[config.mk]
export PLATFORM = ihp-sg13g2
export DESIGN_NAME = debug_bp_unit_flat
export DESIGN_NICKNAME = d
export VERILOG_FILES = /design/src/rtl/debug_bp_if.sv /design/src/rtl/debug_bp_unit.sv /design/src/flat_wrapper.sv
export SDC_FILE = /design/constraint.sdc
export NUM_CORES = 1
export LEC_CHECK = 0
export BUFFER_PORTS_ARGS = -buffer_cell sg13g2_buf_2
export CAP_MARGIN = 20
export CORE_ASPECT_RATIO = 1.5
export CORE_MARGIN = 22
export CORE_UTILIZATION = 56
export CTS_BUF_LIST = sg13g2_buf_4 sg13g2_buf_8 sg13g2_buf_16
export CTS_CLUSTER_DIAMETER = 100
export DETAILED_ROUTE_END_ITERATION = 12
export GPL_ROUTABILITY_DRIVEN = 0
export HOLD_SLACK_MARGIN = 0.12
export PLACE_DENSITY_LB_ADDON = 0.12
export SYNTH_ARGS = -nofsm -noshare
export SYNTH_HDL_FRONTEND = slang
export SYNTH_SLANG_ARGS = --single-unit
[constraint.sdc]
create_clock -name clk -period 1.95 [get_ports clk]
set_input_delay 0.39 -clock clk [delete_from_list [all_inputs] [get_ports clk]]
set_output_delay 0.39 -clock clk [all_outputs]
set_load 0.03 [all_outputs]
[src/rtl/debug_bp_if.sv]
// Debug/breakpoint bus: config writes, commit stream, halt/step control
// and the status outputs of debug_bp_unit.
interface debug_bp_if #(
    parameter int NUM_BP = 8,
    parameter int ADDR_W = 64,
    parameter int IDX_W  = 3,
    parameter int PART_W = 3,
    parameter int CNT_W  = 16
);
    logic              cfg_set;
    logic              cfg_clear;
    logic [IDX_W-1:0]  cfg_index;
    logic [PART_W-1:0] cfg_part;
    logic [7:0]        cfg_value;
    logic              halt_req;
    logic              step_req;
    logic              commit_valid;
    logic [ADDR_W-1:0] commit_pc;
    logic              debug_flag;
    logic              debug_step;
    logic [NUM_BP-1:0] bp_valid;
    logic [NUM_BP-1:0] bp_get;
    logic              bp_happen;
    logic [IDX_W-1:0]  bp_hit_idx;
    logic [CNT_W-1:0]  halt_cnt;
    logic [1:0]        state;

    modport master (
        output cfg_set, cfg_clear, cfg_index, cfg_part, cfg_value,
        output halt_req, step_req, commit_valid, commit_pc,
        input  debug_flag, debug_step, bp_valid, bp_get,
        input  bp_happen, bp_hit_idx, halt_cnt, state
    );

    modport slave (
        input  cfg_set, cfg_clear, cfg_index, cfg_part, cfg_value,
        input  halt_req, step_req, commit_valid, commit_pc,
        output debug_flag, debug_step, bp_valid, bp_get,
        output bp_happen, bp_hit_idx, halt_cnt, state
    );
endinterface

[src/rtl/debug_bp_unit.sv]
// PC breakpoint table plus RUN/HALT/STEP controller that stalls the core,
// issues single-step pulses and resumes past the breakpoint it hit.
module debug_bp_unit #(
    parameter int NUM_BP = 8,
    parameter int ADDR_W = 64,
    parameter int IDX_W  = 3,
    parameter int PART_W = 3,
    parameter int CNT_W  = 16
) (
    input logic       clk,
    input logic       rstn,
    debug_bp_if.slave bus
);
    typedef enum logic [1:0] {
        S_RUN  = 2'd0,
        S_HALT = 2'd1,
        S_STEP = 2'd2
    } state_t;

    localparam int NBYTE = ADDR_W / 8;

    state_t            r_state, w_next;
    logic [ADDR_W-1:0] r_entry [NUM_BP];
    logic [NUM_BP-1:0] r_valid;
    logic [NUM_BP-1:0] w_get;
    logic [IDX_W-1:0]  r_hit_idx, w_low_idx;
    logic [CNT_W-1:0]  r_cnt;
    logic              r_skip, r_hreq_q, r_flag, r_step, r_happen;
    logic              w_hit, w_happen, w_step, w_inc, w_resume;

    // Clear beats set; indices beyond NUM_BP never match any entry.
    always_ff @(posedge clk or negedge rstn) begin
        if (!rstn) begin
            for (int i = 0; i < NUM_BP; i++) r_entry[i] <= '0;
            r_valid <= '0;
        end else begin
            for (int i = 0; i < NUM_BP; i++) begin
                if (bus.cfg_index == IDX_W'(i)) begin
                    if (bus.cfg_clear) begin
                        r_entry[i] <= '0;
                        r_valid[i] <= 1'b0;
                    end else if (bus.cfg_set) begin
                        r_valid[i] <= 1'b1;
                        for (int b = 0; b < NBYTE; b++) begin
                            if (bus.cfg_part == PART_W'(b))
                                r_entry[i][8*b +: 8] <= bus.cfg_value;
                        end
                    end
                end
            end
        end
    end

    always_comb begin
        w_get = '0;
        for (int i = 0; i < NUM_BP; i++)
            w_get[i] = bus.commit_valid & r_valid[i] &
                       (bus.commit_pc == r_entry[i]);
    end

    always_comb begin
        w_low_idx = '0;
        for (int i = NUM_BP - 1; i >= 0; i--)
            if (w_get[i]) w_low_idx = IDX_W'(i);
    end

    assign w_hit = (|w_get) & ~r_skip;

    always_comb begin
        w_next   = r_state;
        w_happen = 1'b0;
        w_step   = 1'b0;
        w_inc    = 1'b0;
        w_resume = 1'b0;
        unique case (r_state)
            S_RUN: begin
                if (w_hit) begin
                    w_next   = S_HALT;
                    w_happen = 1'b1;
                end else if (bus.halt_req) begin
                    w_next = S_HALT;
                end
                w_inc = (w_next == S_HALT);
            end
            S_HALT: begin
                if (bus.step_req) begin
                    w_next = S_STEP;
                    w_step = 1'b1;
                end else if (r_hreq_q & ~bus.halt_req) begin
                    w_next   = S_RUN;
                    w_resume = 1'b1;
                end
            end
            S_STEP: begin
                if (bus.commit_valid) w_next = S_HALT;
            end
            default: w_next = S_RUN;
        endcase
    end

    always_ff @(posedge clk or negedge rstn) begin
        if (!rstn) begin
            r_state   <= S_RUN;
            r_flag    <= 1'b0;
            r_step    <= 1'b0;
            r_happen  <= 1'b0;
            r_hit_idx <= '0;
            r_cnt     <= '0;
            r_skip    <= 1'b0;
            r_hreq_q  <= 1'b0;
        end else begin
            r_state  <= w_next;
            r_flag   <= (w_next != S_RUN);
            r_step   <= w_step;
            r_happen <= w_happen;
            r_hreq_q <= bus.halt_req;
            if (w_happen) r_hit_idx <= w_low_idx;
            if (w_inc && (r_cnt != '1)) r_cnt <= r_cnt + CNT_W'(1);
            // Lets the halted instruction retire once after resume.
            if (w_resume) r_skip <= 1'b1;
            else if (bus.commit_valid) r_skip <= 1'b0;
        end
    end

    assign bus.debug_flag = r_flag;
    assign bus.debug_step = r_step;
    assign bus.bp_valid   = r_valid;
    assign bus.bp_get     = w_get;
    assign bus.bp_happen  = r_happen;
    assign bus.bp_hit_idx = r_hit_idx;
    assign bus.halt_cnt   = r_cnt;
    assign bus.state      = r_state;
endmodule
[src/flat_wrapper.sv]
// flat-port wrapper written by rule: the top's interface ports become plain ports
module debug_bp_unit_flat 
#(
    parameter int NUM_BP = 8,
    parameter int ADDR_W = 64,
    parameter int IDX_W  = 3,
    parameter int PART_W = 3,
    parameter int CNT_W  = 16
)
  (clk, rstn, bus_cfg_set, bus_cfg_clear, bus_cfg_index, bus_cfg_part, bus_cfg_value, bus_halt_req, bus_step_req, bus_commit_valid, bus_commit_pc, bus_debug_flag, bus_debug_step, bus_bp_valid, bus_bp_get, bus_bp_happen, bus_bp_hit_idx, bus_halt_cnt, bus_state);
  debug_bp_if #(.NUM_BP(NUM_BP), .ADDR_W(ADDR_W), .IDX_W(IDX_W), .PART_W(PART_W), .CNT_W(CNT_W)) bus_i ();
  input logic clk;
  input logic rstn;
  input wire logic [$bits(bus_i.cfg_set)-1:0] bus_cfg_set;
  input wire logic [$bits(bus_i.cfg_clear)-1:0] bus_cfg_clear;
  input wire logic [$bits(bus_i.cfg_index)-1:0] bus_cfg_index;
  input wire logic [$bits(bus_i.cfg_part)-1:0] bus_cfg_part;
  input wire logic [$bits(bus_i.cfg_value)-1:0] bus_cfg_value;
  input wire logic [$bits(bus_i.halt_req)-1:0] bus_halt_req;
  input wire logic [$bits(bus_i.step_req)-1:0] bus_step_req;
  input wire logic [$bits(bus_i.commit_valid)-1:0] bus_commit_valid;
  input wire logic [$bits(bus_i.commit_pc)-1:0] bus_commit_pc;
  output wire logic [$bits(bus_i.debug_flag)-1:0] bus_debug_flag;
  output wire logic [$bits(bus_i.debug_step)-1:0] bus_debug_step;
  output wire logic [$bits(bus_i.bp_valid)-1:0] bus_bp_valid;
  output wire logic [$bits(bus_i.bp_get)-1:0] bus_bp_get;
  output wire logic [$bits(bus_i.bp_happen)-1:0] bus_bp_happen;
  output wire logic [$bits(bus_i.bp_hit_idx)-1:0] bus_bp_hit_idx;
  output wire logic [$bits(bus_i.halt_cnt)-1:0] bus_halt_cnt;
  output wire logic [$bits(bus_i.state)-1:0] bus_state;
  assign bus_i.cfg_set = bus_cfg_set;
  assign bus_i.cfg_clear = bus_cfg_clear;
  assign bus_i.cfg_index = bus_cfg_index;
  assign bus_i.cfg_part = bus_cfg_part;
  assign bus_i.cfg_value = bus_cfg_value;
  assign bus_i.halt_req = bus_halt_req;
  assign bus_i.step_req = bus_step_req;
  assign bus_i.commit_valid = bus_commit_valid;
  assign bus_i.commit_pc = bus_commit_pc;
  assign bus_debug_flag = bus_i.debug_flag;
  assign bus_debug_step = bus_i.debug_step;
  assign bus_bp_valid = bus_i.bp_valid;
  assign bus_bp_get = bus_i.bp_get;
  assign bus_bp_happen = bus_i.bp_happen;
  assign bus_bp_hit_idx = bus_i.bp_hit_idx;
  assign bus_halt_cnt = bus_i.halt_cnt;
  assign bus_state = bus_i.state;
  debug_bp_unit #(.NUM_BP(NUM_BP), .ADDR_W(ADDR_W), .IDX_W(IDX_W), .PART_W(PART_W), .CNT_W(CNT_W)) u_core (.clk(clk), .rstn(rstn), .bus(bus_i));
endmodule
[ihp-sg13g2_excerpts/config.mk]
# From ihp-sg13g2/config.mk (excerpt)
# A value set with ?= is a default, which the design's own settings replace.
export DONT_USE_CELLS += \
sg13g2_lgcp_1 \
sg13g2_sighold \
sg13g2_slgcp_1 \
sg13g2_dfrbp_2
export MIN_ROUTING_LAYER    ?= Metal2
export MAX_ROUTING_LAYER    ?= Metal5
[ihp-sg13g2_excerpts/tech.lef]
# From ihp-sg13g2/lef/sg13g2_tech.lef (excerpt)
LAYER Metal1
  TYPE ROUTING ;
  DIRECTION HORIZONTAL ;
  PITCH 0.42 ;
  WIDTH 0.16 ;
END Metal1
LAYER Metal2
  TYPE ROUTING ;
  DIRECTION VERTICAL ;
  PITCH 0.48 ;
  WIDTH 0.20 ;
END Metal2
LAYER Metal3
  TYPE ROUTING ;
  DIRECTION HORIZONTAL ;
  PITCH 0.42 ;
  WIDTH 0.20 ;
END Metal3
LAYER Metal4
  TYPE ROUTING ;
  DIRECTION VERTICAL ;
  PITCH 0.48 ;
  WIDTH 0.20 ;
END Metal4
LAYER Metal5
  TYPE ROUTING ;
  DIRECTION HORIZONTAL ;
  PITCH 0.42 ;
  WIDTH 0.20 ;
END Metal5
# From ihp-sg13g2/lef/sg13g2_stdcell.lef (excerpt)
SITE CoreSite
  CLASS CORE ;
  SIZE 0.48 BY 3.78 ;
END CoreSite
[ihp-sg13g2_excerpts/setRC.tcl]
# From ihp-sg13g2/setRC.tcl (excerpt)
# kohm/um and pF/um, for estimates until the routed wires are extracted.
set_layer_rc -layer Metal2 -resistance 2.53519E-03 -capacitance 1.69121E-04
set_layer_rc -layer Metal3 -resistance 1.54329E-03 -capacitance 1.82832E-04
set_layer_rc -layer Metal4 -resistance 6.31424E-04 -capacitance 1.66454E-04
set_layer_rc -layer Metal5 -resistance 6.84051E-04 -capacitance 8.57431E-05
set_wire_rc -signal -resistance 2.07259E-03 -capacitance 1.73072E-04
set_wire_rc -clock -resistance 2.48603E-03 -capacitance 1.44812E-04
[ihp-sg13g2_excerpts/cells.lib]
/* Parts of the Liberty data used for synthesis and timing (excerpt, values as in the source).
   Cells: for some kinds of gate, the type with the most instances after synthesis (run 1). Some
   cells of the worst setup path after synthesis (run 1) are included. Delay tables are given for
   some arcs of that path, cut to the rows and columns near its slews and loads. The other tables
   are samples, cut to their first index points. Other cells, attributes and tables are omitted. */
/* ihp-sg13g2/lib/sg13g2_stdcell_typ_1p20V_25C.lib */
library (sg13g2_stdcell_typ_1p20V_25C) {
  delay_model : table_lookup;
  capacitive_load_unit (1,pf);
  leakage_power_unit : "1pW";
  time_unit : "1ns";
  voltage_unit : "1V";
  nom_temperature : 25;
  nom_voltage : 1.2;
  operating_conditions (sg13g2_stdcell_typ_1p20V_25C) {
    process : 1;
    temperature : 25;
    voltage : 1.2;
  }
  lu_table_template (TIMING_DELAY_7x7ds1) {
    variable_1 : input_net_transition;
    variable_2 : total_output_net_capacitance;
  }
  power_lut_template (passive_POWER_7x1ds1) {
    variable_1 : input_transition_time;
  }
  cell (sg13g2_and2_1) {
    area : 9.072;
    pin (X) {
      direction : "output";
      function : "(A*B)";
      timing () {
        related_pin : "B";
        timing_sense : positive_unate;
        timing_type : combinational;
        cell_fall (TIMING_DELAY_7x7ds1) {
          index_1 ("0.0186, 0.0966");
          index_2 ("0.001, 0.0234");
          values ( \
            "0.0614448, 0.117965", \
            "0.0973659, 0.155017" \
          );
        }
      }
    }
    pin (A) {
      direction : "input";
      capacitance : 0.00254256;
    }
    pin (B) {
      direction : "input";
      capacitance : 0.00253612;
    }
  }
  cell (sg13g2_buf_1) {
    area : 7.2576;
    cell_leakage_power : 110.317;
    pin (X) {
      direction : "output";
      function : "A";
    }
    pin (A) {
      direction : "input";
      capacitance : 0.00226339;
    }
  }
  cell (sg13g2_buf_8) {
    area : 23.5872;
    pin (X) {
      direction : "output";
      function : "A";
      timing () {
        related_pin : "A";
        timing_sense : positive_unate;
        timing_type : combinational;
        cell_fall (TIMING_DELAY_7x7ds1) {
          index_1 ("0.0186, 0.0966");
          index_2 ("0.001, 0.1872");
          values ( \
            "0.0630408, 0.128584", \
            "0.100198, 0.166951" \
          );
        }
      }
    }
    pin (A) {
      direction : "input";
      capacitance : 0.00856578;
    }
  }
  cell (sg13g2_dfrbpq_1) {
    area : 48.9888;
    cell_leakage_power : 510.516;
    pin (Q) {
      direction : "output";
      function : "IQ";
    }
    pin (CLK) {
      direction : "input";
      capacitance : 0.00276968;
      internal_power () {
        rise_power (passive_POWER_7x1ds1) {
          index_1 ("0.0186, 0.0966, 0.174");
          values ( \
            "0.0110468, 0.0106605, 0.0106869" \
          );
        }
      }
    }
    pin (D) {
      direction : "input";
      capacitance : 0.00141962;
    }
    pin (RESET_B) {
      direction : "input";
      capacitance : 0.00508666;
    }
    ff (IQ,IQN) {
      clear : "RESET_B'";
      clocked_on : "CLK";
      next_state : "D";
    }
  }
  cell (sg13g2_mux2_1) {
    area : 18.144;
    cell_leakage_power : 246.339;
    pin (X) {
      direction : "output";
      function : "(!S*A0)+(S*A1)";
    }
    pin (A0) {
      direction : "input";
      capacitance : 0.00278055;
    }
    pin (A1) {
      direction : "input";
      capacitance : 0.00288461;
    }
    pin (S) {
      direction : "input";
      capacitance : 0.00505031;
    }
  }
  cell (sg13g2_nand4_1) {
    area : 10.8864;
    pin (Y) {
      direction : "output";
      function : "!(A*B*C*D)";
      timing () {
        related_pin : "D";
        timing_sense : negative_unate;
        timing_type : combinational;
        cell_fall (TIMING_DELAY_7x7ds1) {
          index_1 ("0.0966, 0.174");
          index_2 ("0.001, 0.0234");
          values ( \
            "0.108794, 0.289985", \
            "0.1265, 0.313436" \
          );
        }
      }
    }
    pin (A) {
      direction : "input";
      capacitance : 0.00287103;
    }
    pin (B) {
      direction : "input";
      capacitance : 0.00301034;
    }
    pin (C) {
      direction : "input";
      capacitance : 0.00302907;
    }
    pin (D) {
      direction : "input";
      capacitance : 0.00299934;
    }
  }
  cell (sg13g2_nor2b_1) {
    area : 9.072;
    cell_leakage_power : 130.258;
    pin (Y) {
      direction : "output";
      function : "!(A+!B_N)";
      timing () {
        related_pin : "B_N";
        timing_sense : positive_unate;
        timing_type : combinational;
        cell_fall (TIMING_DELAY_7x7ds1) {
          index_1 ("0.0186, 0.0966, 0.174");
          index_2 ("0.001, 0.0234");
          values ( \
            "0.0589287, 0.112919", \
            "0.0923238, 0.147495", \
            "0.113054, 0.169206" \
          );
        }
      }
    }
    pin (A) {
      direction : "input";
      capacitance : 0.00292348;
    }
    pin (B_N) {
      direction : "input";
      capacitance : 0.00226593;
    }
  }
  cell (sg13g2_o21ai_1) {
    area : 9.072;
    pin (Y) {
      direction : "output";
      function : "!((A1+A2)*B1)";
      timing () {
        related_pin : "A1";
        timing_sense : negative_unate;
        timing_type : combinational;
        cell_fall (TIMING_DELAY_7x7ds1) {
          index_1 ("0.0186, 0.0966, 0.174");
          index_2 ("0.001, 0.0234, 0.039");
          values ( \
            "0.0463427, 0.141384, 0.206096", \
            "0.0732122, 0.176555, 0.241735", \
            "0.089886, 0.206298, 0.274053" \
          );
        }
      }
    }
    pin (A1) {
      direction : "input";
      capacitance : 0.00337155;
    }
    pin (A2) {
      direction : "input";
      capacitance : 0.0033406;
    }
    pin (B1) {
      direction : "input";
      capacitance : 0.00320963;
    }
  }
  cell (sg13g2_or2_1) {
    area : 9.072;
    pin (X) {
      direction : "output";
      function : "(A+B)";
      timing () {
        related_pin : "B";
        timing_sense : positive_unate;
        timing_type : combinational;
        cell_rise (TIMING_DELAY_7x7ds1) {
          index_1 ("0.174, 0.3294, 0.6408, 1.263");
          index_2 ("0.001, 0.0234");
          values ( \
            "0.107793, 0.174958", \
            "0.137422, 0.208057", \
            "0.17784, 0.256269", \
            "0.228646, 0.320902" \
          );
        }
      }
    }
    pin (A) {
      direction : "input";
      capacitance : 0.00246875;
    }
    pin (B) {
      direction : "input";
      capacitance : 0.00229712;
    }
  }
  cell (sg13g2_or4_1) {
    area : 14.5152;
    pin (X) {
      direction : "output";
      function : "(A+B+C+D)";
      timing () {
        related_pin : "D";
        timing_sense : positive_unate;
        timing_type : combinational;
        cell_fall (TIMING_DELAY_7x7ds1) {
          index_1 ("0.0186, 0.0966");
          index_2 ("0.001, 0.0234");
          values ( \
            "0.140717, 0.227439", \
            "0.166576, 0.253652" \
          );
        }
      }
    }
    pin (A) {
      direction : "input";
      capacitance : 0.00258785;
    }
    pin (B) {
      direction : "input";
      capacitance : 0.00249715;
    }
    pin (C) {
      direction : "input";
      capacitance : 0.00246439;
    }
    pin (D) {
      direction : "input";
      capacitance : 0.00238229;
    }
  }
  cell (sg13g2_xor2_1) {
    area : 14.5152;
    cell_leakage_power : 184.817;
    pin (X) {
      direction : "output";
      function : "(A^B)";
    }
    pin (A) {
      direction : "input";
      capacitance : 0.00574527;
    }
    pin (B) {
      direction : "input";
      capacitance : 0.00513561;
    }
  }
}
Word level (Yosys, flattened, before mapping)
Cells that the tools add are included.

Output and inout port bits: 40. Bits in registers: 546. Word-level logic and storage cells: 252.

Multiplexer cells: 37. Equal/unequal tests: 26. Reduce and logical (&&, ||, !) cells: 88. Bitwise gates (word level): 20. Add/sub/neg operators: 1.

Operators with widths (count): 64-bit == test (8); 3-bit AND reduction (64); 64-bit 2-to-1 mux (2); 8-bit 2-to-1 mux (8); 3-bit == test, second input constant (8); 3-bit 2-to-1 mux (8); 2-bit nonzero test (11); 1-bit bitwise AND (18); 16-bit by 1-bit adder with 16-bit output, second input constant (1); 16-bit != test, second input constant (1); 2-bit AND reduction (8); 3-bit by 2-bit == test with 1-bit output, second input constant (4); 1-bit 2-to-1 mux (12); 2-bit 2-to-1 mux (6); 8-bit OR reduction (1); 3-bit by 1-bit == test with 1-bit output, second input constant (2); 3-bit zero test (2); 2-bit one-hot mux with 3 select lines (1); 2-bit by 1-bit == test with 1-bit output, second input constant (2); 2-bit == test, second input constant (1); 2-bit zero test (1); 1-bit NOT (2); 1-bit logical AND (1).

Depth between registers and ports, before layout
Gate-level depths: netlist (run 1).

Word-level depth: 10. Gate-level depth with buffers: 13.

Least setup slack after synthesis (run 1)
No wires, ideal clock.

Path type: input to register. Start: input bus_commit_pc[49]. End: register u_core.r_hit_idx[1], in the netlist u_core.bus.bp_hit_idx[1]. Setup time: 0.117 ns. Arrival time: 1.968 ns. Path slack: -0.135 ns. Stages on the path: 11. Buffers on the path: 2. Data required time: 1.833 ns. Cell sequence: buf_4 buf_8 nor2b_1 or2_1 nor4_1 nand4_1 or4_1 nor4_1 or2_1 o21ai_1 and2_1.

RTL lines: from (decl) (line flat_wrapper.sv:22) `input wire logic [$bits(bus_i.commit_pc)-1:0] bus_commit_pc;`; 64-bit == test * (line debug_bp_unit.sv:58) `(bus.commit_pc == r_entry[i]);`; 1-bit bitwise AND * (line debug_bp_unit.sv:57) `w_get[i] = bus.commit_valid & r_valid[i] &`; named net bus_bp_get[1] (line flat_wrapper.sv:26) `output wire logic [$bits(bus_i.bp_get)-1:0] bus_bp_get;`; 8-bit OR reduction (line debug_bp_unit.sv:67) `assign w_hit = (|w_get) & ~r_skip;`; 1-bit bitwise AND (line debug_bp_unit.sv:67); 1-bit 2-to-1 mux (line debug_bp_unit.sv:77) `if (w_hit) begin`; 1-bit 2-to-1 mux (line debug_bp_unit.sv:75) `unique case (r_state)`; to (signal assigned) (line debug_bp_unit.sv:117) `if (w_happen) r_hit_idx <= w_low_idx;`; to (decl) (line debug_bp_unit.sv:26) `logic [IDX_W-1:0] r_hit_idx, w_low_idx;`.

The timed path passes the listed nets; every way through them passes the cells marked *. A chain may end at the register's enable or synchronous reset.

Worst setup path after layout (run 1)
Start: input bus_commit_pc[11]. End: register u_core.r_cnt[4], in the netlist u_core.bus.halt_cnt[4].

Longest elaborated chain between the ends: 9.

RTL lines: 64-bit == test (line debug_bp_unit.sv:58); 1-bit bitwise AND (line debug_bp_unit.sv:57); 8-bit OR reduction * (line debug_bp_unit.sv:67); 1-bit bitwise AND * (line debug_bp_unit.sv:67); 2-bit 2-to-1 mux * (line debug_bp_unit.sv:77); 2-bit 2-to-1 mux * (line debug_bp_unit.sv:75); 2-bit by 1-bit == test with 1-bit output * (line debug_bp_unit.sv:83) `w_inc = (w_next == S_HALT);`; 1-bit 2-to-1 mux * (line debug_bp_unit.sv:75); 1-bit logical AND * (line debug_bp_unit.sv:118) `if (w_inc && (r_cnt != '1)) r_cnt <= r_cnt + CNT_W'(1);`; to (signal assigned) (line debug_bp_unit.sv:118); to (decl) (line debug_bp_unit.sv:27) `logic [CNT_W-1:0] r_cnt;`.

Mark *: on every way between the ends. The rest lies on a longest branch, timed or not. The select of a mux whose other input is x is not followed.

The excerpt's cells in the synthesized netlist (run 1)
Cells by type: dfrbpq_1 (count 546, total area 26747.9 um^2); mux2_1 (count 504, total area 9144.6 um^2); nor2b_1 (count 417, total area 3783.0 um^2); xor2_1 (count 251, total area 3643.3 um^2); buf_1 (count 151, total area 1095.9 um^2); nand4_1 (count 102, total area 1110.4 um^2); buf_8 (count 79, total area 1863.4 um^2); o21ai_1 (count 20, total area 181.4 um^2); and2_1 (count 13, total area 117.9 um^2); or2_1 (count 9, total area 81.6 um^2); or4_1 (count 3, total area 43.5 um^2); other types (24) (count 819, total area 8868.3 um^2); all cells (count 2914, total area 56681.3 um^2).

Cell delays on the worst setup path before layout (run 1)
No wires, ideal clock.

Path type: input to register. Arrival at the input port: 0.3900 ns.

Arc by arc: buf_4 (pins A to X, edge in and out fall to fall, slew at the input 0.0000 ns, output load 0.0163 pF, cell delay 0.0641 ns); buf_8 (pins A to X, edge in and out fall to fall, slew at the input 0.0270 ns, output load 0.0351 pF, cell delay 0.0791 ns); nor2b_1 (pins B_N to Y, edge in and out fall to fall, slew at the input 0.0289 ns, output load 0.0053 pF, cell delay 0.0736 ns); or2_1 (pins B to X, edge in and out fall to fall, slew at the input 0.0307 ns, output load 0.0030 pF, cell delay 0.0968 ns); nor4_1 (pins A to Y, edge in and out fall to rise, slew at the input 0.0282 ns, output load 0.0031 pF, cell delay 0.1443 ns); nand4_1 (pins D to Y, edge in and out rise to fall, slew at the input 0.1187 ns, output load 0.0023 pF, cell delay 0.1243 ns); or4_1 (pins D to X, edge in and out fall to fall, slew at the input 0.0785 ns, output load 0.0030 pF, cell delay 0.1684 ns); nor4_1 (pins A to Y, edge in and out fall to rise, slew at the input 0.0422 ns, output load 0.0324 pF, cell delay 0.4958 ns); or2_1 (pins B to X, edge in and out rise to rise, slew at the input 0.5857 ns, output load 0.0064 pF, cell delay 0.1893 ns); o21ai_1 (pins A1 to Y, edge in and out rise to fall, slew at the input 0.0540 ns, output load 0.0025 pF, cell delay 0.0651 ns); and2_1 (pins B to X, edge in and out fall to fall, slew at the input 0.0505 ns, output load 0.0014 pF, cell delay 0.0772 ns).

Arrival time: 1.9680 ns. Data required time: 1.8332 ns. Path slack: -0.1349 ns.

==> results of run 1 <==
[cell usage in the layout, fill, tap and decap left out, types with 14 or more instances in the layout]
master and n:
sg13g2_buf_1 876, sg13g2_dfrbpq_1 528, sg13g2_mux2_1 504, sg13g2_nor2b_1 403
sg13g2_xor2_1 251, sg13g2_buf_2 202, sg13g2_nor4_1 188, sg13g2_buf_16 143
sg13g2_buf_8 125, sg13g2_nand4_1 102, sg13g2_nor2_1 97, sg13g2_nand2b_1 95
sg13g2_nor4_2 89, sg13g2_buf_4 77, sg13g2_nand2_1 50, sg13g2_nor3_1 45
sg13g2_inv_1 44, sg13g2_nand3_1 33, sg13g2_xnor2_1 31, sg13g2_a21oi_1 31
sg13g2_o21ai_1 20, sg13g2_dfrbpq_2 18, sg13g2_nor2b_2 15, sg13g2_a22oi_1 14
sg13g2_a221oi_1 14
[cells by family after synthesis]
logic type | Yosys count | synth area share [%]
and+or+nand+nor | 1183 | 20.2
AOI/OAI and AO/OA | 88 | 1.64
muxes | 504 | 16.1
buffers and inverters | 311 | 7.64
DFF | 546 | 47.2
xor gates and xnor gates | 282 | 7.22
[stage by stage]
stage	instance area, um^2	instances	setup TNS, ps
final	72400	4073	-4660
after global routing	72400	4073	-6240
after CTS	71300	4034	-1840
after detailed placement	64600	3882	-15490
after global placement	64600	3882	-15040
after floorplan	56700	2914	0
[worst max-delay path: stages]
cell and delay (ps):
sg13g2_buf_2 70, sg13g2_buf_2 90, sg13g2_buf_8 90, sg13g2_nor2b_1 90
sg13g2_nor4_2 110, sg13g2_nand4_1 170, sg13g2_nor4_2 210, sg13g2_nand4_1 220
sg13g2_buf_4 150, sg13g2_nand4_1 130, sg13g2_o21ai_1 110, sg13g2_buf_4 120
sg13g2_buf_1 70, sg13g2_a221oi_1 190, sg13g2_xnor2_1 140
[registers in the layout, indices dropped and copies added (netlist names)]
signal / count
u_core.bus.bp_valid: 8
u_core.bus.debug_flag: 1
u_core.bus.state: 2
u_core.r_skip: 1
u_core.bus.bp_happen: 1
u_core.bus.halt_cnt: 16
u_core.bus.debug_step: 1
u_core.r_hreq_q: 1
u_core.r_entry: 512
u_core.bus.bp_hit_idx: 3
[layout make-up]
type	instances	area share [%]
clock buffers	98	6.14
flip-flops and latches	546	37.0
multi-input cells	2057	36.7
inverters	45	0.346
repair buffers	1327	19.8
[path summary, 6_finish.rpt]
check	from	endpoint	slack (ps)	cells after the start
max	bus_commit_pc[11]	u_core.bus.halt_cnt[4]	-240	15
min	u_core.bus.halt_cnt[2]	u_core.bus.halt_cnt[2]	290	1
max reg2reg	u_core.bus.bp_valid[4]	u_core.bus.halt_cnt[4]	-190	12
min reg2reg	u_core.bus.halt_cnt[2]	u_core.bus.halt_cnt[2]	290	1
max in group asynchronous	rstn	u_core.r_entry[126]	900	4
min in group asynchronous	rstn	u_core.r_entry[73]	470	2
[metal layers]
layer,global-route usage [%],up-vias,share of wire [%]
Metal1,-,12900,-
Metal5,0.181,-,0.44
Metal3,25.6,2498,40
Metal2,42.1,14300,44
Metal4,5.72,103,15
[power by group through the flow]
stage	combinational, uW	sequential [uW]	clock, uW
2_1_floorplan	3570	18700	0
4_1_cts	6370	18900	10800
6_report	6690	19000	10900
5_1_grt	7050	19100	11200
3_3_place_gp	5920	18900	0
3_5_place_dp	6040	19000	0
[repair_timing]
item,4_1_cts,5_1_grt
endpoints found under the setup margin,25,29
setup buffers,63,54
endpoints found under the hold margin,2,0
pin swaps,100,80
gates resized for setup,235,91
hold buffers,2,0
==> results.md, run 1 <==
* Routed Wire Length at 186000 um
* Register share of total power at 51.9%
* Avg Vias per Cell at 7.33
* Gate Count Post-Synth at 2914
* Max-cap violation count at 0
* Initial cell density of the core at 56.6%
* Number of max-fanout violations in the final report at 1
* Proportion of synthesized chip area in sequential cells at 47.2%
* Number of nets in the synthesized netlist at 2999
* Total power divided by cell area at 506 mW/mm^2
* Type of the setup path with the least slack: in2reg
* Number of port buffers at between 100 and 150
* Reg clk slew, reported paths at around 20 ps
* Remaining global-route overflow at 0
* DRC violation count after routing at 0
* Layout cell share with drive strength beyond 1 at 17.2%
* GRT Resource Usage Total at 17.8%
* Switching power as a share of total power at 22.0%
* Buffer depth of the longest clock path at 3
* Top cell types by occurrence after synthesis: 546 x sg13g2_dfrbpq_1, 504 x sg13g2_mux2_1, 417 x sg13g2_nor2b_1, 263 x sg13g2_nor4_1, 251 x sg13g2_xor2_1
* Routed length on Metal3 at 74400 um
* Synth-to-Final Area Change at 27.7%
* Fraction of power consumed by the clock network at 29.9%
* Top cells by area in the synthesized netlist: sg13g2_dfrbpq_1 47%, sg13g2_mux2_1 16%, sg13g2_nor2b_1 6.7%
* Mean instance size in the synthesized netlist at 19.5 um^2
* Worst hold margin at 292 ps
* Vias in the first global route at 28000
* TritonCTS clock tree: done
* Largest net degree at the start of global routing at 17
* Final nets at 4148
* Minimum clock period at roughly 2200 ps
* Worst Hold Class: reg2reg
* First drt pass iteration count at 4
* Peak supply drop at 15.8 mV
* Register area at around 0.027 mm^2
* Arrival time of the worst setup path at between 2000 and 2500 ps
* Clock skew at 10.5 ps
* First-pass GRT wire length at around 250000 um
* Detailed-routing wirelength on Metal2 at approximately 83000 um
* Clock latency of the later-clocked register in the worst-skew pair at 330 ps
* Routed wl Metal4 at 27800 um
* Startpoint type of the worst setup path: input pin
* Internal power consumption at 28500 uW
* Number of buffers added by the clock tree synthesis step at 86
* Setup crit end kind: register
* Area taken by multi-input logic gates at 0.0266 mm^2
* Cell with the most instances after synthesis: sg13g2_dfrbpq_1
* Final core occ at 72.3%
* Die Outline Area at 0.132 mm^2
* Level count of the clock H-tree at 4
* Root buffer cell: sg13g2_buf_16
* Leak Pwr at 2.37 uW
* Number of different library cells in the post-synthesis netlist at 35
* Post-detailed-route wirelength per cell at between 40 and 50 um
* Chip height at between 400 and 500 um
* Worst slew margin relative to its limit at between 70% and 80%
* Max Clock Freq at 458 MHz
* Count of final max-slew check failures at 0
* Result of the run: complete, but fails checks
* Crit path setup slack, layout at -235 ps
* Via count at 29900
* # clock sinks at 546
* Primary flip-flop cell chosen by synthesis mapping: sg13g2_dfrbpq_1
* Tap cells at 0
* Placeable core area at 0.100 mm^2
* Final setup violation count at 26
* ANT nets after route at 0
* DP Wirelength at 145000 um
* Cell type with the highest aggregate area in the netlist: sg13g2_dfrbpq_1
* Power after layout at 36600 uW
* Max FO, Critical Path at 5
* Total of flip-flops plus latches after synthesis at around 550
* Iteration-0 DRC count of the detailed router at 2983
* Synth top area share at 47.2%
* Number of hold violations in the final report at 0
* Width of the die at 304 um
* Filler cell count in the final layout at 4204
* Worst-case setup slack after placement at -705 ps
* Initial antenna violation count at 1
* Total of warnings raised by yosys at 1
* Violated checks: max-fanout violations, negative setup slack
* Net switching power at 8040 uW
* Synth Cell Area at 0.0567 mm^2
* Ports at 125
* Unrepaired setup endpoints after global routing: yes
* Proportion of power drawn by combinational gates at 18.3%
* Final period util at 112%
* Cell Rows at 102
* Slew @ Worst Pin at 670 ps
* Antenna diodes at 0
* Required time at the endpoint of the critical path at 2140 ps
No activity file was read; power rests on OpenSTA's default activity.
==> run 2: changes to the inputs <==
--- a/config.mk
+++ b/config.mk
@@ -7,11 +7,14 @@
 export LEC_CHECK = 0
 export BUFFER_PORTS_ARGS = -buffer_cell sg13g2_buf_2
 export CAP_MARGIN = 20
+export CELL_PAD_IN_SITES_DETAIL_PLACEMENT = 0
+export CELL_PAD_IN_SITES_GLOBAL_PLACEMENT = 1
 export CORE_ASPECT_RATIO = 1.5
-export CORE_MARGIN = 22
-export CORE_UTILIZATION = 56
+export CORE_MARGIN = 20
+export CORE_UTILIZATION = 47
 export CTS_BUF_LIST = sg13g2_buf_4 sg13g2_buf_8 sg13g2_buf_16
 export CTS_CLUSTER_DIAMETER = 100
+export CTS_CLUSTER_SIZE = 6
 export DETAILED_ROUTE_END_ITERATION = 12
 export GPL_ROUTABILITY_DRIVEN = 0
 export HOLD_SLACK_MARGIN = 0.12
==> results.md, run 2 (synthesized netlist as in run 1, its figures left out) <==
* Setup crit end kind: register
* Routed Wire Length at 194000 um (+4.4%)
* Clock skew at 16.1 ps (+5.51 ps)
* Fraction of power consumed by the clock network at 32.4% (+2.5 points)
* Worst slew margin relative to its limit at 76.3% (+3.0 points)
* Initial antenna violation count at 3 (+2)
* Root buffer cell: sg13g2_buf_16
* Via count at 29100 (-2.4%)
* Cell Rows at 111 (+8.8%)
* Max FFs per register at 512 (unchanged)
* DRC violation count after routing at 0 (unchanged)
* DP Wirelength at 154000 um (+6.0%)
* Routed length on Metal3 at 79100 um (+6.4%)
* Detailed-routing wirelength on Metal2 at 91800 um (+11%)
* Post-detailed-route wirelength per cell at 47.7 um (+4.7%)
* Worst Hold Class: in2reg
* Placeable core area at 0.119 mm^2 (+19%)
* # clock sinks at 546 (unchanged)
* Ports at 125 (unchanged)
* Worst-case setup slack after placement at -665 ps (+40.3 ps)
* First drt pass iteration count at 5 (+1)
* Max-cap violation count at 0 (unchanged)
* Routed wl Metal4 at 22500 um (-19%)
* Width of the die at 324 um (+6.5%)
* Arrival time of the worst setup path at 2420 ps (+40 ps)
* Vias in the first global route at 27900 (-0.35%)
* Type of the setup path with the least slack: in2reg
* Avg Vias per Cell at 7.17 (-2.1%)
* Peak supply drop at 9.68 mV (-39%)
* Synth-to-Final Area Change at 29.3%
* ANT nets after route at 0 (unchanged)
* Level count of the clock H-tree at 4 (unchanged)
* Number of standard cells in the layout, taps in and fillers out at 4062 (-0.27%)
* Cell count after placement at 3875 (-0.18%)
* Buffer depth of the longest clock path at 3 (unchanged)
* Net switching power at 8460 uW (+5.1%)
* Most common library cell in the layout ignoring fill and taps: sg13g2_buf_1
* Number of hold violations in the final report at 0 (unchanged)
* Max Clock Freq at 450 MHz (-1.6%)
* Final period util at 114% (+1.8 points)
* Startpoint type of the worst setup path: input pin
* Cell count of the worst reg-to-reg path at 13 (+1)
* Result of the run: complete, but fails checks
* Internal power consumption at 29700 uW (+4.1%)
* Number of buffers added by the clock tree synthesis step at 108 (+26%)
* Layout cell share with drive strength beyond 1 at 18.1% (+0.93 points)
* Reg clk slew, reported paths at 20 ps (about the same)
* Leak Pwr at 3.47 uW (+46%)
* Largest net degree at the start of global routing at 17 (unchanged)
* Tap cells at 0 (unchanged)
* Antenna diodes at 0 (unchanged)
* Die Outline Area at 0.151 mm^2 (+14%)
* Final nets at 4144 (-0.096%)
* Violated checks: max-fanout violations, negative setup slack
* Crit path setup slack, layout at -270 ps (-35.1 ps)
* Number of max-fanout violations in the final report at 1 (unchanged)
* GRT Resource Usage Total at 16.5% (-1.3 points)
* Switching power as a share of total power at 22.2% (+0.17 points)
* Count of final max-slew check failures at 0 (unchanged)
* Max FO, Critical Path at 7 (+2)
* Final setup violation count at 27 (+3.8%)
* Worst hold path depth at 2 (+1)
* Proportion of power drawn by combinational gates at 17.7% (-0.6 points)
* Iteration-0 DRC count of the detailed router at 2669 (-11%)
* Slew @ Worst Pin at 594 ps (-76.0 ps)
* Filler cell count in the final layout at 5884 (+40%)
* Required time at the endpoint of the critical path at 2150 ps (about the same)
* Unrepaired setup endpoints after global routing: yes
* Most used cells in the layout excluding fill and tap cells: 834 x sg13g2_buf_1, 514 x sg13g2_dfrbpq_1, 504 x sg13g2_mux2_1
* Number of port buffers at 124 (unchanged)
* Clock latency of the later-clocked register in the worst-skew pair at 350 ps (+20 ps)
* Chip height at 465 um (+7.3%)
* Biggest register: u_core.r_entry
* TritonCTS clock tree: done
* Remaining global-route overflow at 0 (unchanged)
* Total power divided by cell area at 521 mW/mm^2 (+3.0%)
* First-pass GRT wire length at 264000 um (+4.2%)
* Minimum clock period at 2220 ps (+35.1 ps)
* Initial cell density of the core at 47.7% (-8.9 points)
* Register share of total power at 49.8% (-2.1 points)
run 2: cell types whose count changed in the layout (fill, tap and decap cells not counted), moves of 7 or more:
| cell | before | now |
|---|---|---|
| sg13g2_dfrbpq_1 | 528 | 514 |
| sg13g2_nor4_1 | 188 | 201 |
| sg13g2_dfrbpq_2 | 18 | 32 |
| sg13g2_nor2b_2 | 15 | 25 |
| sg13g2_buf_2 | 202 | 195 |
| sg13g2_buf_16 | 143 | 165 |
| sg13g2_nor4_2 | 89 | 76 |
| sg13g2_buf_8 | 125 | 142 |
| sg13g2_buf_1 | 876 | 834 |
| sg13g2_nor2b_1 | 403 | 393 |
run 2: metal layers:
layer   part of all wire, %  global-route usage [%]
Metal2                   47                    39.6
Metal3                   41                    24.3
Metal4                   12                    3.89
Metal5                 0.14                       0
run 2: worst paths after layout:
| check | start | end | slack [ps] |
|---|---|---|---|
| worst max-delay path | bus_commit_pc[57] | u_core.bus.halt_cnt[10] | -270 |
| worst min-delay path | bus_step_req | u_core.bus.debug_step | 230 |
| worst max register to register | u_core.r_entry[19] | u_core.bus.halt_cnt[10] | -220 |
| worst min register to register | u_core.bus.halt_cnt[2] | u_core.bus.halt_cnt[2] | 280 |
| max in group asynchronous | rstn | u_core.r_entry[242] | 870 |
| min in group asynchronous | rstn | u_core.r_entry[233] | 530 |
run 2: final cells by class:
class                   instances  area [um^2]  share of cell area [%]
clock buffers                 113         5130                    6.99
inverters                      45          252                   0.344
multi-input cells            2057        26400                    36.1
flip-flops and latches        546        26800                    36.6
repair buffers               1301        14700                    20.0
run 2: worst max-delay path, cell delays in order:
cell and delay [ps]:
sg13g2_buf_8 80, sg13g2_buf_16 90, sg13g2_buf_8 80, sg13g2_xor2_1 140, sg13g2_buf_1 100, sg13g2_buf_1 70
sg13g2_buf_1 60, sg13g2_buf_1 60, sg13g2_buf_1 70, sg13g2_nor3_1 100, sg13g2_nand3_1 100, sg13g2_nor4_1 220
sg13g2_nand2_1 120, sg13g2_nand4_1 120, sg13g2_o21ai_1 100, sg13g2_buf_2 110, sg13g2_buf_2 80, sg13g2_a221oi_1 170
sg13g2_xnor2_1 140
run 2: what timing repair did:
| action | 4_1_cts | 5_1_grt |
|---|---|---|
| setup buffers | 79 | 26 |
| hold buffers | 1 | 0 |
| gates resized for setup | 269 | 83 |
| pin swaps | 96 | 56 |
| endpoints found under the hold margin | 1 | 0 |
| setup endpoints to repair | 30 | 29 |
run 2: power groups by stage:
stage | Sequential [uW] | Clock [uW] | Combinational (uW)
after global routing | 19100 | 12700 | 7170
after global placement | 19000 | 0 | 6100
after detailed placement | 19000 | 0 | 6190
final | 19000 | 12400 | 6770
after floorplan | 18700 | 0 | 3570
after CTS | 19000 | 12300 | 6530
run 2: stage by stage:
step / power (uW) / util [%] / hold WS [ps] / instance area [um^2] / TNS [ps]
2_1_floorplan: 22200 / - / 285 / 56700 / 0
3_3_place_gp: 25100 / 54.5 / 283 / 64700 / -15310
6_report: 38200 / 61.7 / 235 / 73300 / -5010
4_1_cts: 37800 / 61.0 / 166 / 72500 / -4060
3_5_place_dp: 25200 / 54.5 / 285 / 64700 / -14960
5_1_grt: 39100 / 61.7 / 168 / 73300 / -7610
==> run 3: changes to the inputs <==
--- a/config.mk
+++ b/config.mk
@@ -19,6 +19,7 @@
 export GPL_ROUTABILITY_DRIVEN = 0
 export HOLD_SLACK_MARGIN = 0.12
 export PLACE_DENSITY_LB_ADDON = 0.12
+export SETUP_SLACK_MARGIN = 0.1
 export SYNTH_ARGS = -nofsm -noshare
 export SYNTH_HDL_FRONTEND = slang
 export SYNTH_SLANG_ARGS = --single-unit
==> results.md, run 3 (synthesized netlist as in run 1, its figures left out) <==
* Most used cells in the layout excluding fill and tap cells: 916 x sg13g2_buf_1, 533 x sg13g2_dfrbpq_1, 504 x sg13g2_mux2_1
* Iteration-0 DRC count of the detailed router at 2946 (+10%)
* Clock latency of the later-clocked register in the worst-skew pair at 340 ps (about the same)
* Max FFs per register at 512 (unchanged)
* Leak Pwr at 3.43 uW (-1.1%)
* Worst-case setup slack after placement at -647 ps (+17.6 ps)
* Most common library cell in the layout ignoring fill and taps: sg13g2_buf_1
* Setup crit end kind: register
* Biggest register: u_core.r_entry
* Register-to-register setup slack at -370 ps (-150 ps)
* Final nets at 4244 (+2.4%)
* Via count at 29400 (+0.78%)
* Count of final max-slew check failures at 0 (unchanged)
* Die Outline Area at 0.151 mm^2 (unchanged)
* Total power divided by cell area at 514 mW/mm^2 (-1.2%)
* Reg clk slew, reported paths at 20 ps (about the same)
* DP Wirelength at 151000 um (-1.4%)
* First-pass GRT wire length at 261000 um (-1.0%)
* Filler cell count in the final layout at 5815 (-1.2%)
* Ports at 125 (unchanged)
* Remaining global-route overflow at 0 (unchanged)
* Initial cell density of the core at 47.7% (unchanged)
* Crit path setup slack, layout at -420 ps (-149 ps)
* Unrepaired setup endpoints after global routing: yes
* Cell with the largest stage delay on the worst path: sg13g2_nand4_1
* Buffer depth of the longest clock path at 3 (unchanged)
* Violated checks: max-fanout violations, negative setup slack
* Result of the run: complete, but fails checks
* Layout cell share with drive strength beyond 1 at 17.5% (-0.65 points)
* Type of the setup path with the least slack: in2reg
* Max Clock Freq at 422 MHz (-6.3%)
* Root buffer cell: sg13g2_buf_16
* Max FO, Critical Path at 7 (unchanged)
* Tap cells at 0 (unchanged)
* Largest net degree at the start of global routing at 17 (unchanged)
* Level count of the clock H-tree at 4 (unchanged)
* Final period util at 122% (+7.7 points)
* DRC violation count after routing at 0 (unchanged)
* Cell count of the worst reg-to-reg path at 20 (+7)
* Number of buffers added by the clock tree synthesis step at 108 (unchanged)
* Initial antenna violation count at 3 (unchanged)
* Startpoint type of the worst setup path: input pin
* Minimum clock period at 2370 ps (+149 ps)
* Required time at the endpoint of the critical path at 2170 ps (+20 ps)
* GRT Resource Usage Total at 16.4% (-0.16 points)
* Chip height at 465 um (unchanged)
* # clock sinks at 546 (unchanged)
* Vias in the first global route at 28000 (+0.089%)
* Critical Path End: u_core.bus.bp_hit_idx[2]
* Worst Hold Class: in2reg
* Routed Wire Length at 193000 um (-0.50%)
* ANT nets after route at 0 (unchanged)
* Accumulated negative setup slack at -7910 ps (-2900 ps)
* Number of port buffers at 124 (unchanged)
* Placed instance area at 0.0653 mm^2 (+0.93%)
* Register area at 0.0268 mm^2 (-0.13%)
* Avg Vias per Cell at 7.04 (-1.9%)
* Crit Reg-Reg Endpoint: u_core.bus.bp_hit_idx[2]
* Clock skew at 11.1 ps (-4.92 ps)
* Arrival time of the worst setup path at 2590 ps (+170 ps)
* Most prevalent standard cell on the critical path: sg13g2_buf_2
* Number of max-fanout violations in the final report at 2 (+1)
* Max-cap violation count at 0 (unchanged)
* Worst path max stage delay at 200 ps (-20 ps)
* Peak supply drop at 11.3 mV (+17%)
* Cell Rows at 111 (unchanged)
* Worst hold margin at 224 ps (-10.6 ps)
* Synth-to-Final Area Change at 30.6%
* First drt pass iteration count at 5 (unchanged)
* Cell-by-cell listing of the critical path: buf_2 -> buf_16 -> buf_8 -> xnor2_1 -> buf_1 -> buf_1 -> buf_1 -> nand3_1 -> nor4_2 -> nand4_1 -> buf_4 -> nand4_1 -> buf_1 -> buf_2 -> buf_2 -> buf_2 -> buf_2 -> buf_2 -> buf_1 -> buf_2 -> a21oi_2 -> a21oi_1
* Placeable core area at 0.119 mm^2 (unchanged)
* Area of all placed cells without fillers at 0.0741 mm^2 (+1.0%)
* Beginning of the worst register-to-register path: u_core.r_entry[32]
* Width of the die at 324 um (unchanged)
* Area taken by multi-input logic gates at 0.0264 mm^2 (-0.31%)
* Post-detailed-route wirelength per cell at 46.2 um (-3.1%)
* Worst slew margin relative to its limit at 76.3% (about the same)
* Final setup violation count at 30 (+11%)
* Final core occ at 62.3% (+0.64 points)
* Number of hold violations in the final report at 0 (unchanged)
* Critical path startpoint: bus_commit_pc[38]
* Slew @ Worst Pin at 594 ps (+0.697 ps)
* TritonCTS clock tree: done
## run 3: cell count changes in the layout (fill, tap and decap cells not counted), sizes merged
cell	change
antennanp	+9
buf	+100
## run 3: worst max-delay path: cells and delay by family
family / cells / cell delay (ps)
AO/OA/AOI/OAI: 2 / 120
XOR/XNOR: 1 / 150
buffers and inverters: 15 / 1260
AND/OR/NAND/NOR: 4 / 650
## run 3: worst min path at each step
stage,cells past startpoint,slack [ps],to,from
detailed placement,1,280,u_core.bus.halt_cnt[9],u_core.bus.halt_cnt[9]
floorplan,2,290,u_core.r_entry[80],u_core.r_entry[80]
CTS,2,140,u_core.bus.debug_step,bus_step_req
global placement,1,280,u_core.bus.halt_cnt[2],u_core.bus.halt_cnt[2]
global route,2,140,u_core.bus.debug_step,bus_step_req
finish,2,220,u_core.bus.debug_step,bus_step_req
## run 3: power breakdown
group | total, uW | switching [uW] | internal [uW]
Clock | 12300 | 3950 | 8390
Combinational | 6820 | 3300 | 3520
Sequential | 18900 | 1110 | 17800
## run 3: repair_timing
item                                    CTS  global route
gates resized for setup                 231            89
setup buffers                            78            25
pin swaps                                82            56
endpoints found under the setup margin   30            30
hold endpoints to repair                  1             0
hold buffers                              1             0
## run 3: per-layer routing
metal | wire (um) | global-route usage [%] | up-vias
Metal1 | - | - | 13100
Metal2 | 89700 | 38.9 | 14300
Metal3 | 80000 | 24.4 | 1897
Metal4 | 22800 | 3.82 | 44
Metal5 | 325 | 0.0161 | -
## run 3: cell type report
class	count	area share, %
clock buffers	113	6.92
flip-flops and latches	546	36.2
diodes	9	0.0662
multi-input cells	2057	35.6
repair buffers	1401	20.9
inverters	45	0.341
## run 3: metrics by stage
step	cells	total power (uW)
CTS	4137	37700
global placement	3945	25100
finish	4171	38100
floorplan	2914	22200
global route	4171	39000
detailed placement	3945	25200
